==> config.mk <==
export PLATFORM = asap7
export DESIGN_NAME = tbcm_arbiter_client
export DESIGN_NICKNAME = d
export VERILOG_FILES = /design/src/rtl/tbcm_arbiter_client.sv
export SDC_FILE = /design/constraint.sdc
export NUM_CORES = 1
export LEC_CHECK = 0
export BUFFER_PORTS_ARGS = -buffer_cell BUFx2_ASAP7_75t_R
export CORE_ASPECT_RATIO = 0.6
export CORE_MARGIN = 2
export CORE_UTILIZATION = 30
export CORNER = TC
export CTS_CLUSTER_SIZE = 40
export DETAILED_ROUTE_END_ITERATION = 6
export GPL_ROUTABILITY_DRIVEN = 0
export PLACE_DENSITY = 0.58
export SLEW_MARGIN = 25
export SYNTH_ARGS = -nofsm -noshare
export SYNTH_HDL_FRONTEND = slang
export SYNTH_SLANG_ARGS = --single-unit
export TNS_END_PERCENT = 100
==> constraint.sdc <==
# times in ps, capacitances in fF
create_clock -name clk -period 400 [get_ports clk]
set_input_delay 100 -clock clk [delete_from_list [all_inputs] [get_ports clk]]
set_output_delay 100 -clock clk [all_outputs]
set_load 1 [all_outputs]
==> src/rtl/tbcm_arbiter_client.sv <==
// Requester-side agent for the matrix arbiter: buffers an upstream packet stream in a
// 2-entry FIFO, holds a request for a whole packet ownership and forwards beats while granted.
module tbcm_arbiter_client #(
  parameter int DATA_WIDTH = 32,
  parameter int MAX_BEATS  = 0
) (
  input  logic                  clk,
  input  logic                  rst_n,
  input  logic                  i_valid,
  output logic                  o_ready,
  input  logic [DATA_WIDTH-1:0] i_data,
  input  logic                  i_last,
  output logic                  o_request,
  input  logic                  i_grant,
  output logic                  o_free,
  output logic                  o_valid,
  input  logic                  i_ready,
  output logic [DATA_WIDTH-1:0] o_data,
  output logic                  o_last,
  output logic                  o_owner
);

  localparam int CNT_W   = (MAX_BEATS < 1) ? 1 : $clog2(MAX_BEATS + 1);
  localparam int ENTRY_W = DATA_WIDTH + 1;
  localparam bit HAS_LIMIT = (MAX_BEATS != 0);
  localparam logic [CNT_W-1:0] LIMIT_M1 = HAS_LIMIT ? CNT_W'(MAX_BEATS - 1) : '0;

  typedef enum logic {
    IDLE = 1'b0,
    OWN  = 1'b1
  } state_e;

  state_e             state_q, state_d;
  logic [CNT_W-1:0]   cnt_q, cnt_d;
  logic [ENTRY_W-1:0] mem_q [2];
  logic               wr_ptr_q, rd_ptr_q;
  logic [1:0]         count_q, count_d;

  logic               full, empty;
  logic               wr_en, rd_en;
  logic               req;
  logic               end_own;
  logic [ENTRY_W-1:0] head;

  assign full  = (count_q == 2'd2);
  assign empty = (count_q == 2'd0);
  assign head  = mem_q[rd_ptr_q];

  // Request is held across upstream gaps for the whole ownership.
  assign req     = (state_q == OWN) || !empty;
  assign o_valid = !empty && i_grant && req;
  assign o_ready = !full;

  assign wr_en = i_valid && o_ready;
  assign rd_en = o_valid && i_ready;

  // Ownership ends on the packet's last beat, or when the beat limit forces a yield.
  assign end_own = rd_en && (head[DATA_WIDTH] || (HAS_LIMIT && (cnt_q == LIMIT_M1)));

  assign o_request = req;
  assign o_free    = end_own;
  assign o_owner   = (state_q == OWN);
  assign o_data    = head[DATA_WIDTH-1:0];
  assign o_last    = head[DATA_WIDTH];

  always_comb begin
    // NOTE: every variable gets a default first so no path leaves it unassigned (no latch).
    count_d = count_q;
    case ({wr_en, rd_en})
      2'b10:   count_d = count_q + 2'd1;
      2'b01:   count_d = count_q - 2'd1;
      default: count_d = count_q;
    endcase
  end

  // NOTE: sequential state uses non-blocking assignments so all registers update together.
  always_ff @(posedge clk or negedge rst_n) begin
    if (!rst_n) begin
      // NOTE: storage is reset too, so o_data/o_last read zero out of reset.
      mem_q    <= '{default: '0};
      wr_ptr_q <= 1'b0;
      rd_ptr_q <= 1'b0;
      count_q  <= 2'd0;
    end else begin
      if (wr_en) begin
        mem_q[wr_ptr_q] <= {i_last, i_data};
        wr_ptr_q        <= ~wr_ptr_q;
      end
      if (rd_en) begin
        rd_ptr_q <= ~rd_ptr_q;
      end
      count_q <= count_d;
    end
  end

  always_comb begin
    state_d = state_q;
    cnt_d   = cnt_q;
    case (state_q)
      IDLE:    if (rd_en && !end_own) state_d = OWN;
      OWN:     if (end_own) state_d = IDLE;
      default: state_d = IDLE;
    endcase
    if (end_own) begin
      cnt_d = '0;
    end else if (rd_en) begin
      cnt_d = cnt_q + 1'b1;
    end
  end

  always_ff @(posedge clk or negedge rst_n) begin
    if (!rst_n) begin
      state_q <= IDLE;
      cnt_q   <= '0;
    end else begin
      state_q <= state_d;
      cnt_q   <= cnt_d;
    end
  end

endmodule

Word-level counts from Yosys, hierarchy flattened

Cells that the tools add are included.

Output and inout port bits: 38
Input port bits: 38
Logic and storage cells: 42
Register bits after elaboration: 71

Magnitude comparators: 3
Mux-type cells: 10
Add/sub/neg operators: 2
Bitwise gates (word level): 5
Reductions and logical operators: 13
Equal/unequal tests: 3

Operator list:

| cell                | number |
|---|---|
| $mux 33             | 4 |
| $bwmux 66           | 1 |
| $demux 33 s1        | 1 |
| $logic_and 1x1->1   | 7 |
| $eq 2x2->1 const B  | 2 |
| $ge 2x2->1 const B  | 2 |
| $not 1->2           | 2 |
| $pmux 2 s2          | 1 |
| $logic_not 1->1     | 3 |
| $not 1->1           | 3 |
| $add 2x1->2 const B | 1 |
| $eq 2x1->1 const B  | 1 |
| $logic_not 2->1     | 1 |
| $lt 2x1->1 const B  | 1 |
| $mux 1              | 2 |
| $pmux 1 s2          | 1 |
| $reduce_bool 2->1   | 1 |
| $sub 2x1->2 const B | 1 |
| $logic_or 1x1->1    | 1 |

Depth between registers and ports, before layout

Gate-level depths: netlist of run 1.

Word-level depth: 10
Mapped depth: 7
Gate-level depth less buffers: 4

Worst setup path after synthesis of run 1

No wires, ideal clock.

Kind: register to output
Start: register rd_ptr_q
End: output o_data[0]
Setup slack: 110.7 ps
Path buffers: 2
Data required time: 300.0 ps
Cell stages (with the launch flop): 5
Data arrival time: 189.3 ps
Cells stage by stage: DFFASRHQNx1 -> BUFx2 -> BUFx2 -> NAND2x1 -> OA21x2

Cells in the longest elaborated chain, start to end: 4

Ends and longest elaborated chain:

| element                                     | RTL line | text |
|---|---|---|
| from (decl)                                 | 36       | `logic wr_ptr_q, rd_ptr_q;` |
| from (signal assigned)                      | 90       | `rd_ptr_q <= ~rd_ptr_q;` |
| $not 1->2 (implied by the code)             | 47       | `assign head = mem_q[rd_ptr_q];` |
| $mux 33 (implied by the code) (3 in series) | 47       |  |
| to (decl)                                   | 18       | `output logic [DATA_WIDTH-1:0] o_data,` |

No other way between the ends. The select of a mux whose other input is x is not followed.

Final worst setup path of run 1

Start: register rd_ptr_q
End: output o_free

Cells in the longest elaborated chain, start to end: 5

Ends and longest elaborated chain:

| element                                     | RTL line | text |
|---|---|---|
| $not 1->2 (implied by the code)             | 47       |  |
| $mux 33 (implied by the code) (3 in series) | 47       |  |
| $logic_and 1x1->1                           | 58       | `assign end_own = rd_en && (head[DATA_WIDTH] \|\| (HAS_LIMIT && (cnt_q == LIMIT_M1)));` |
| to (decl)                                   | 15       | `output logic o_free,` |

No other way between the ends. The select of a mux whose other input is x is not followed.

==> flow_metrics.py, run 1 <==
metrics = {
    "outcome": {
        "status": "finished clean",
    },
    "worst_setup_path": {
        "critPathMaxFanout": 31,
        "required_ps": 300,
        "end_kind": "primary output",
        "critPathLaunchType": "flop",
        "cp.arrival_ps": 274,
        "critical_path_class": "reg2out",
    },
    "sta": {
        "fmax_mhz": 2670,
        "finalCritPeriodShare": 0.936,
        "worst_pin_slew_ps": 154,
        "hold_viol": 0,
        "fin_setup_tns_ps": 0,
        "max_slew_margin": 0.518,
        "period_needed_ps": 374,
        "hold_slack_ps": 51.3,
        "setup_viol": 0,
        "clock_skew_ps": 3.72,
        "rsz0062_at_grt": "no",
        "slew_viol_final": 0,
    },
    "layout": {
        "final_cell_mix": "BUFx2 (75), DFFASRHQNx1 (71), TIEHIx1 (71)",
        "stdcell_count": 570,
        "antennaDiodeCount": 0,
        "fin_util": 0.367,
        "drive_gt1_frac": 0.315,
        "syn2layout_area_growth_pct": 19.1,
        "final_nets": 530,
        "fill_cells": 856,
        "layout.cells.most_common": "BUFx2",
    },
    "synthesis": {
        "synth_area_um2": 52.1,
        "syn-instance-count": 354,
        "ys_warn_count": 1,
        "yosysUniqueCellTypes": 22,
        "postSynthAreaPerCell_um2": 0.147,
        "seq_area_frac_synth": 0.517,
        "synth_top_area_share": 0.517,
        "ys_seq_elements": 71,
        "synth_largest_area_cell": "DFFASRHQNx1",
        "synthTopCellsByArea": "DFFASRHQNx1 (52%), NOR2x1 (11%), AO21x1 (8.2%), OA21x2 (6.5%), NAND2x1 (6.2%)",
    },
    "clocking": {
        "htree_levels": 3,
        "clockBufferDepth": 2,
        "hold_buffers": 0,
        "cts_made_buffers": 9,
        "clk_pin_slew_worst_paths_ps": 24,
        "tritoncts": "built",
        "cts_resized": 0,
        "insertion_delay_ps": 62,
        "clk_root_buffer_cell": "BUFx4",
        "numClockSinks": 71,
        "cts_setup_buffers": 0,
    },
    "drt": {
        "postRouteAntennaNets": 0,
        "vias": 3372,
        "first_iter_violations": 80,
        "wirelength_um": 1030,
        "route.detailed.drc": 0,
        "dr.pass1.iters": 2,
        "wire_per_inst_um": 1.81,
        "vias_per_cell": 5.92,
    },
    "die": {
        "fp.dieH_um": 14.2,
        "core_um2": 169,
        "die_area_um2": 299,
        "ios": 76,
        "die_w_um": 21.0,
        "rows": 37,
        "initial_core_util": 0.308,
    },
    "grt": {
        "grt_pass1_vias": 3144,
        "track_usage": 0.0437,
        "grt_overflow": 0,
        "grt_max_degree": 67,
        "grt_pass1_wl_um": 1650,
    },
    "power": {
        "max-vdd-ir-drop_v": 0.00307,
        "p_leak_nw": 36.8,
        "p_per_area_nw_per_um2": 18800,
        "total_power_mw": 1.17,
    },
    "placement": {
        "port_buffers": 75,
        "dp_cells": 555,
        "hpwl_um": 726,
    },
    "flow_run": {
        "maxCapViolCount": 0,
    },
    "min_path": {
        "worstHoldPathType": "in2async",
    },
}
## layout make-up
| type | instances | area (um^2) | share of cell area |
|---|---|---|---|
| Clock buffer | 11 | 1.27 | 0.0204 |
| Clock inverter | 4 | 0.365 | 0.00587 |
| Inverter | 38 | 1.69 | 0.0272 |
| Multi-Input combinational cell | 220 | 20.4 | 0.328 |
| Sequential cell | 71 | 26.9 | 0.434 |
| Tap cell | 74 | 2.16 | 0.0348 |
| Tie cell | 71 | 3.11 | 0.0500 |
| Timing Repair Buffer | 81 | 6.23 | 0.100 |
## power breakdown
group | switching (mW) | internal [mW] | total, mW | leakage [nW]
logic | 0.264 | 0.320 | 0.584 | 22.7
registers | 0.0865 | 0.356 | 0.443 | 12.2
clock network | 0.0768 | 0.0622 | 0.139 | 1.99
total | 0.428 | 0.738 | 1.17 | 36.8
## state kept, by name (all words and copies together), names as in the netlist
name / cells
count_q: 2
rd_ptr_q: 1
mem_q: 66
o_owner: 1
wr_ptr_q: 1
## Yosys cell counts (all sizes together)
cell	instances
NAND2	37
AND2	2
NOR2	68
TIEHI	1
AND4	1
AO221	1
XOR2	1
BUF	24
AOI21	1
OA21	33
XNOR2	1
AO21	69
INV	38
AND3	3
DFFASRHQN	71
OA211	2
AO32	1
## logic make-up (layout without fill, tap and decap cells)
logic type / after synthesis / after routing / synth area share
compound gates: 107 / 107 / 0.198
xor+xnor: 2 / 2 / 0.00616
buf+inv: 62 / 134 / 0.0921
flops: 71 / 71 / 0.517
other cells: 1 / 71 / 0.000839
simple gates: 111 / 111 / 0.187
## metal layers
layer  GRT usage  vias up  wire length [um]  part of all wire
M5        0.0135        2                44             0.043
M6             0        0                 0                 0
M7             0        -                 0                 0
M3        0.0720      165               415              0.40
M1             -     1324                 -                 -
M2         0.102     1833               442              0.43
M4        0.0292       48               129              0.13
## critical path, stage by stage (launching register included)
cell,delay (ps)
DFFASRHQNx1,70
BUFx6f,33
NAND2x1,18
OA21x2,26
AND4x1,37
BUFx2,23
## per-stage QoR
step / setup slack (ps) / instance area, um^2
2_1_floorplan: 111 / 55.2
3_3_place_gp: 90.0 / 60.4
3_5_place_dp: 89.3 / 60.4
4_1_cts: 17.1 / 62.1
5_1_grt: 7.94 / 62.1
6_report: 25.6 / 62.1
## path summary, 6_finish.rpt
kind	cells past startpoint	start	endpoint	slack (ps)
min in group clk	2	i_data[3]	mem_q[36]	55
min	1	rst_n	mem_q[60]	51
min reg2reg	1	o_owner	o_owner	60
max in group asynchronous	2	rst_n	mem_q[29]	226
max	5	rd_ptr_q	o_free	26
max reg2reg	5	count_q[0]	mem_q[57]	121
Power figures use the tool's default switching activity.
==> inputs of run 2 (changes only) <==
--- a/config.mk
+++ b/config.mk
@@ -13,6 +13,7 @@
 export CTS_CLUSTER_SIZE = 40
 export DETAILED_ROUTE_END_ITERATION = 6
 export GPL_ROUTABILITY_DRIVEN = 0
+export MAX_ROUTING_LAYER = M5
 export PLACE_DENSITY = 0.58
 export SLEW_MARGIN = 25
 export SYNTH_ARGS = -nofsm -noshare
==> run 2 against run 1 <==
Wire length up 1.6%. Sequential share of layout area down 0.10 points. Via count down 0.12%.
==> flow_metrics.py, run 2 (synthesized netlist as in run 1, its figures left out) <==
metrics = {
    "outcome": {
        "status": "finished clean",
    },
    "layout": {
        "largest_reg_flops": 66,
        "syn2layout_area_growth_pct": 19.4,
        "drive_gt1_frac": 0.315,
        "top_regs": "mem_q: 66 flops, count_q: 2 flops",
        "layout.cells.most_common": "BUFx2",
        "final_cell_mix": "BUFx2 (77), DFFASRHQNx1 (71), TIEHIx1 (71)",
        "finalInstanceArea_um2": 62.2,
        "final_nets": 530,
        "top_register": "mem_q",
        "antennaDiodeCount": 0,
        "fin_util": 0.367,
    },
    "worst_setup_path": {
        "path_cells": "BUFx6f > NAND2x1 > OA21x2 > AND4x1 > BUFx2",
        "critPathMaxFanout": 31,
        "rrSetupSlack_ps": 98,
        "slowest_delay_ps": 70,
        "cp.arrival_ps": 276,
        "slowest_stage": "DFFASRHQNx1",
        "critical_path_class": "reg2out",
        "end_kind": "primary output",
        "required_ps": 300,
        "critPathLaunchType": "flop",
    },
    "clocking": {
        "clockBufferDepth": 2,
        "cts_made_buffers": 9,
        "numClockSinks": 71,
        "clk_pin_slew_worst_paths_ps": 22,
        "clk_root_buffer_cell": "BUFx4",
        "cts_resized": 0,
        "htree_levels": 3,
        "hold_buffers": 0,
        "insertion_delay_ps": 62,
        "cts_setup_buffers": 0,
        "tritoncts": "built",
    },
    "sta": {
        "slew_viol_final": 0,
        "fmax_mhz": 2660,
        "hold_slack_ps": 53.6,
        "setup_viol": 0,
        "period_needed_ps": 376,
        "hold_viol": 0,
        "max_slew_margin": 0.389,
        "fin_setup_tns_ps": 0,
        "setup_ws_ps": 23.7,
        "clock_skew_ps": 3.34,
        "rsz0062_at_grt": "no",
        "finalCritPeriodShare": 0.941,
        "worst_pin_slew_ps": 196,
    },
    "drt": {
        "vias": 3368,
        "wl_m4_um": 126,
        "wl_m2_um": 455,
        "wire_per_inst_um": 1.84,
        "first_iter_violations": 75,
        "vias_per_cell": 5.91,
        "dr.pass1.iters": 4,
        "route.detailed.drc": 0,
        "wirelength_um": 1050,
        "m3WireLength_um": 418,
        "postRouteAntennaNets": 0,
        "maxUsedRoutingLayer": "M5",
    },
    "power": {
        "p_sw_mw": 0.424,
        "power_frac_clock": 0.128,
        "p_int_mw": 0.755,
        "comb_power_share": 0.495,
        "p_sw_frac": 0.360,
        "p_leak_nw": 37.1,
        "p_per_area_nw_per_um2": 18900,
        "max-vdd-ir-drop_v": 0.00360,
        "seqPwrFrac": 0.377,
    },
    "die": {
        "rows": 37,
        "core_um2": 169,
        "die_w_um": 21.0,
        "fp.dieH_um": 14.2,
        "initial_core_util": 0.308,
        "die_area_um2": 299,
        "ios": 76,
    },
    "grt": {
        "grt_pass1_vias": 3107,
        "track_usage": 0.0573,
        "grt_pass1_wl_um": 1640,
        "grt_max_degree": 67,
        "grt_overflow": 0,
    },
    "placement": {
        "place_ws_ps": 90.2,
        "hpwl_um": 733,
        "port_buffers": 75,
        "place_area_um2": 60.4,
    },
    "flow_run": {
        "maxCapViolCount": 0,
    },
    "min_path": {
        "worstHoldPathType": "in2async",
    },
}
run 2: layout make-up:
| class | instances | area [um^2] |
|---|---|---|
| fillers | 842 | 107 |
| flip-flops and latches | 71 | 26.9 |
| multi-input cells | 220 | 20.4 |
| repair buffers | 81 | 6.23 |
| tie cells | 71 | 3.11 |
| well taps | 74 | 2.16 |
| inverters | 38 | 1.69 |
| clock buffers | 14 | 1.68 |
| clock inverters | 1 | 0.102 |
run 2: through the flow:
step	instances	power, mW
2_1_floorplan	424	0.929
3_3_place_gp	555	1.04
3_5_place_dp	555	1.04
4_1_cts	570	1.19
5_1_grt	570	1.24
6_report	570	1.18
run 2: worst max-delay path: cells and delay by family (launching register included):
| kind | cells | cell delay (ps) |
|---|---|---|
| flops | 1 | 70 |
| compound gates | 1 | 25 |
| buf+inv | 2 | 61 |
| simple gates | 2 | 55 |
run 2: path summary, 6_finish.rpt:
path / start / endpoint / cells past startpoint
hold / removal: rst_n / mem_q[60] / 1
min in group clk: i_data[6] / mem_q[39] / 2
setup / recovery: rd_ptr_q / o_free / 5
hold reg to reg: o_owner / o_owner / 1
max in group asynchronous: rst_n / mem_q[25] / 2
setup reg to reg: count_q[0] / mem_q[56] / 5
run 2: power by group through the flow:
| stage | registers (mW) | logic (mW) | clock network, mW |
|---|---|---|---|
| 6_report | 0.444 | 0.584 | 0.151 |
| 5_1_grt | 0.452 | 0.623 | 0.162 |
| 4_1_cts | 0.445 | 0.594 | 0.155 |
| 3_5_place_dp | 0.451 | 0.592 | 0 |
| 3_3_place_gp | 0.449 | 0.589 | 0 |
| 2_1_floorplan | 0.437 | 0.493 | 0 |
run 2: per-layer routing:
metal  global-route usage  vias to the layer above
M6                      -                        0
M7                      -                        -
M3                 0.0710                      159
M1                      -                     1324
M4                 0.0322                       43
M5                 0.0153                        0
M2                  0.100                     1842
==> inputs of run 3 (changes only) <==
--- a/config.mk
+++ b/config.mk
@@ -5,7 +5,7 @@
 export SDC_FILE = /design/constraint.sdc
 export NUM_CORES = 1
 export LEC_CHECK = 0
-export BUFFER_PORTS_ARGS = -buffer_cell BUFx2_ASAP7_75t_R
+export BUFFER_PORTS_ARGS = -buffer_cell BUFx3_ASAP7_75t_R
 export CORE_ASPECT_RATIO = 0.6
 export CORE_MARGIN = 2
 export CORE_UTILIZATION = 30
==> run 3 against run 2 <==
Design area increased by 2.5%. Worst hold slack lost 17 ps. Critical endpoint is now o_data[3]. Largest power group unchanged. Core utilization rose by 0.91 points. Highest routed layer unchanged. Fmax fell by 1.2%.
==> flow_metrics.py, run 3 (synthesized netlist as in run 1, its figures left out) <==
metrics = {
    "worst_setup_path": {
        "slowest_delay_ps": 80,
        "reg2reg_depth": 5,
        "end_kind": "primary output",
        "path_cells": "BUFx3 > NAND2x1 > OA21x2 > BUFx3",
        "rr_endpoint": "mem_q[27]",
        "crit-reg2reg-launch": "count_q[0]",
        "critPathLaunchType": "flop",
        "critical_path_class": "reg2out",
        "slowest_stage": "DFFASRHQNx1",
        "critPathMaxFanout": 28,
        "cp.arrival_ps": 281,
        "rrSetupSlack_ps": 123,
        "required_ps": 300,
        "critical-path-top-cell-by-count": "BUFx3",
    },
    "die": {
        "die_area_um2": 299,
        "fp.dieH_um": 14.2,
        "rows": 37,
        "die_w_um": 21.0,
        "core_um2": 169,
        "ios": 76,
        "initial_core_util": 0.308,
    },
    "layout": {
        "syn2layout_area_growth_pct": 22.4,
        "largest_reg_flops": 66,
        "fin_util": 0.376,
        "layout.cells.most_common": "BUFx3",
        "final_nets": 532,
        "drive_gt1_frac": 0.319,
        "antennaDiodeCount": 0,
        "final_cell_mix": "BUFx3 (79), DFFASRHQNx1 (71), TIEHIx1 (71)",
        "top_regs": "mem_q: 66 flops, count_q: 2 flops",
        "top_register": "mem_q",
    },
    "drt": {
        "postRouteAntennaNets": 0,
        "dr.pass1.iters": 3,
        "wire_per_inst_um": 1.82,
        "route.detailed.drc": 0,
        "vias": 3388,
        "wirelength_um": 1040,
        "vias_per_cell": 5.91,
        "first_iter_violations": 109,
    },
    "grt": {
        "grt_pass1_vias": 3072,
        "grt_overflow": 0,
        "gr-max-usage-layer": "M2",
        "grt_pass1_wl_um": 1650,
        "grt.m3_usage": 0.0658,
        "track_usage": 0.0570,
        "m4_usage": 0.0275,
        "m2_usage": 0.108,
        "grt_max_degree": 72,
    },
    "sta": {
        "clock_skew_ps": 3.67,
        "setup_viol": 0,
        "worst_pin_slew_ps": 134,
        "fin_setup_tns_ps": 0,
        "max_slew_margin": 0.582,
        "rsz0062_at_grt": "no",
        "finalCritPeriodShare": 0.952,
        "hold_slack_ps": 36.4,
        "slew_viol_final": 0,
        "fmax_mhz": 2620,
        "hold_viol": 0,
        "period_needed_ps": 381,
        "setup_ws_ps": 19.0,
    },
    "clocking": {
        "clockBufferDepth": 2,
        "cts_setup_buffers": 0,
        "cts_resized": 0,
        "insertion_delay_ps": 62,
        "htree_levels": 3,
        "numClockSinks": 71,
        "hold_buffers": 0,
        "tritoncts": "built",
        "cts_made_buffers": 9,
        "clk_root_buffer_cell": "BUFx4",
        "clk_pin_slew_worst_paths_ps": 23,
    },
    "outcome": {
        "status": "finished clean",
    },
    "placement": {
        "place_ws_ps": 84.5,
        "hpwl_um": 749,
        "port_buffers": 75,
    },
    "min_path": {
        "worstHoldPathType": "in2async",
    },
    "power": {
        "total_power_mw": 1.21,
        "p_leak_nw": 40.4,
        "max-vdd-ir-drop_v": 0.00405,
        "p_per_area_nw_per_um2": 19000,
    },
    "flow_run": {
        "maxCapViolCount": 0,
    },
}
## run 3: changes by cell type in the layout (fill, tap and decap cells not counted), sizes merged
cell / change
INV: +3
## run 3: critical path, delay by kind of cell (launching register included)
family	cells	cell delay (ps)
buf+inv	2	71
compound gates	1	25
flops	1	80
simple gates	1	29
## run 3: final cells by class
cell class	count	area, um^2
inverters	38	1.69
repair buffers	83	7.76
fillers	829	106
clock buffers	12	1.47
multi-input cells	220	20.4
well taps	74	2.16
tie cells	71	3.11
clock inverters	4	0.321
flip-flops and latches	71	26.9
## run 3: how the worst max path moves through the flow
stage                        start          to  slack, ps  depth (start not counted)
after CTS                 rd_ptr_q  o_data[30]         12                          4
after floorplan           rd_ptr_q   o_data[0]        111                          4
after global routing      rd_ptr_q   o_data[3]          4                          4
final                     rd_ptr_q   o_data[3]         19                          4
after global placement    rd_ptr_q  o_data[28]         91                          4
after detailed placement  rd_ptr_q  o_data[30]         85                          4
## run 3: through the flow
stage / cells / instance area [um^2]
after floorplan: 424 / 55.2
after global placement: 555 / 61.4
after detailed placement: 555 / 61.4
after CTS: 571 / 63.2
after global routing: 573 / 63.8
final: 573 / 63.8
## run 3: routing by layer
metal / wire [um] / up-vias
M7: 0 / -
M6: 0 / 0
M5: 55 / 0
M4: 125 / 49
M3: 390 / 171
M2: 471 / 1839
M1: - / 1329
## run 3: report_power, final
group	internal, mW	total, mW	switching, mW	leakage [nW]
clock	0.0718	0.148	0.0760	2.22
sequential	0.356	0.448	0.0915	12.2
combinational	0.351	0.615	0.263	26.0
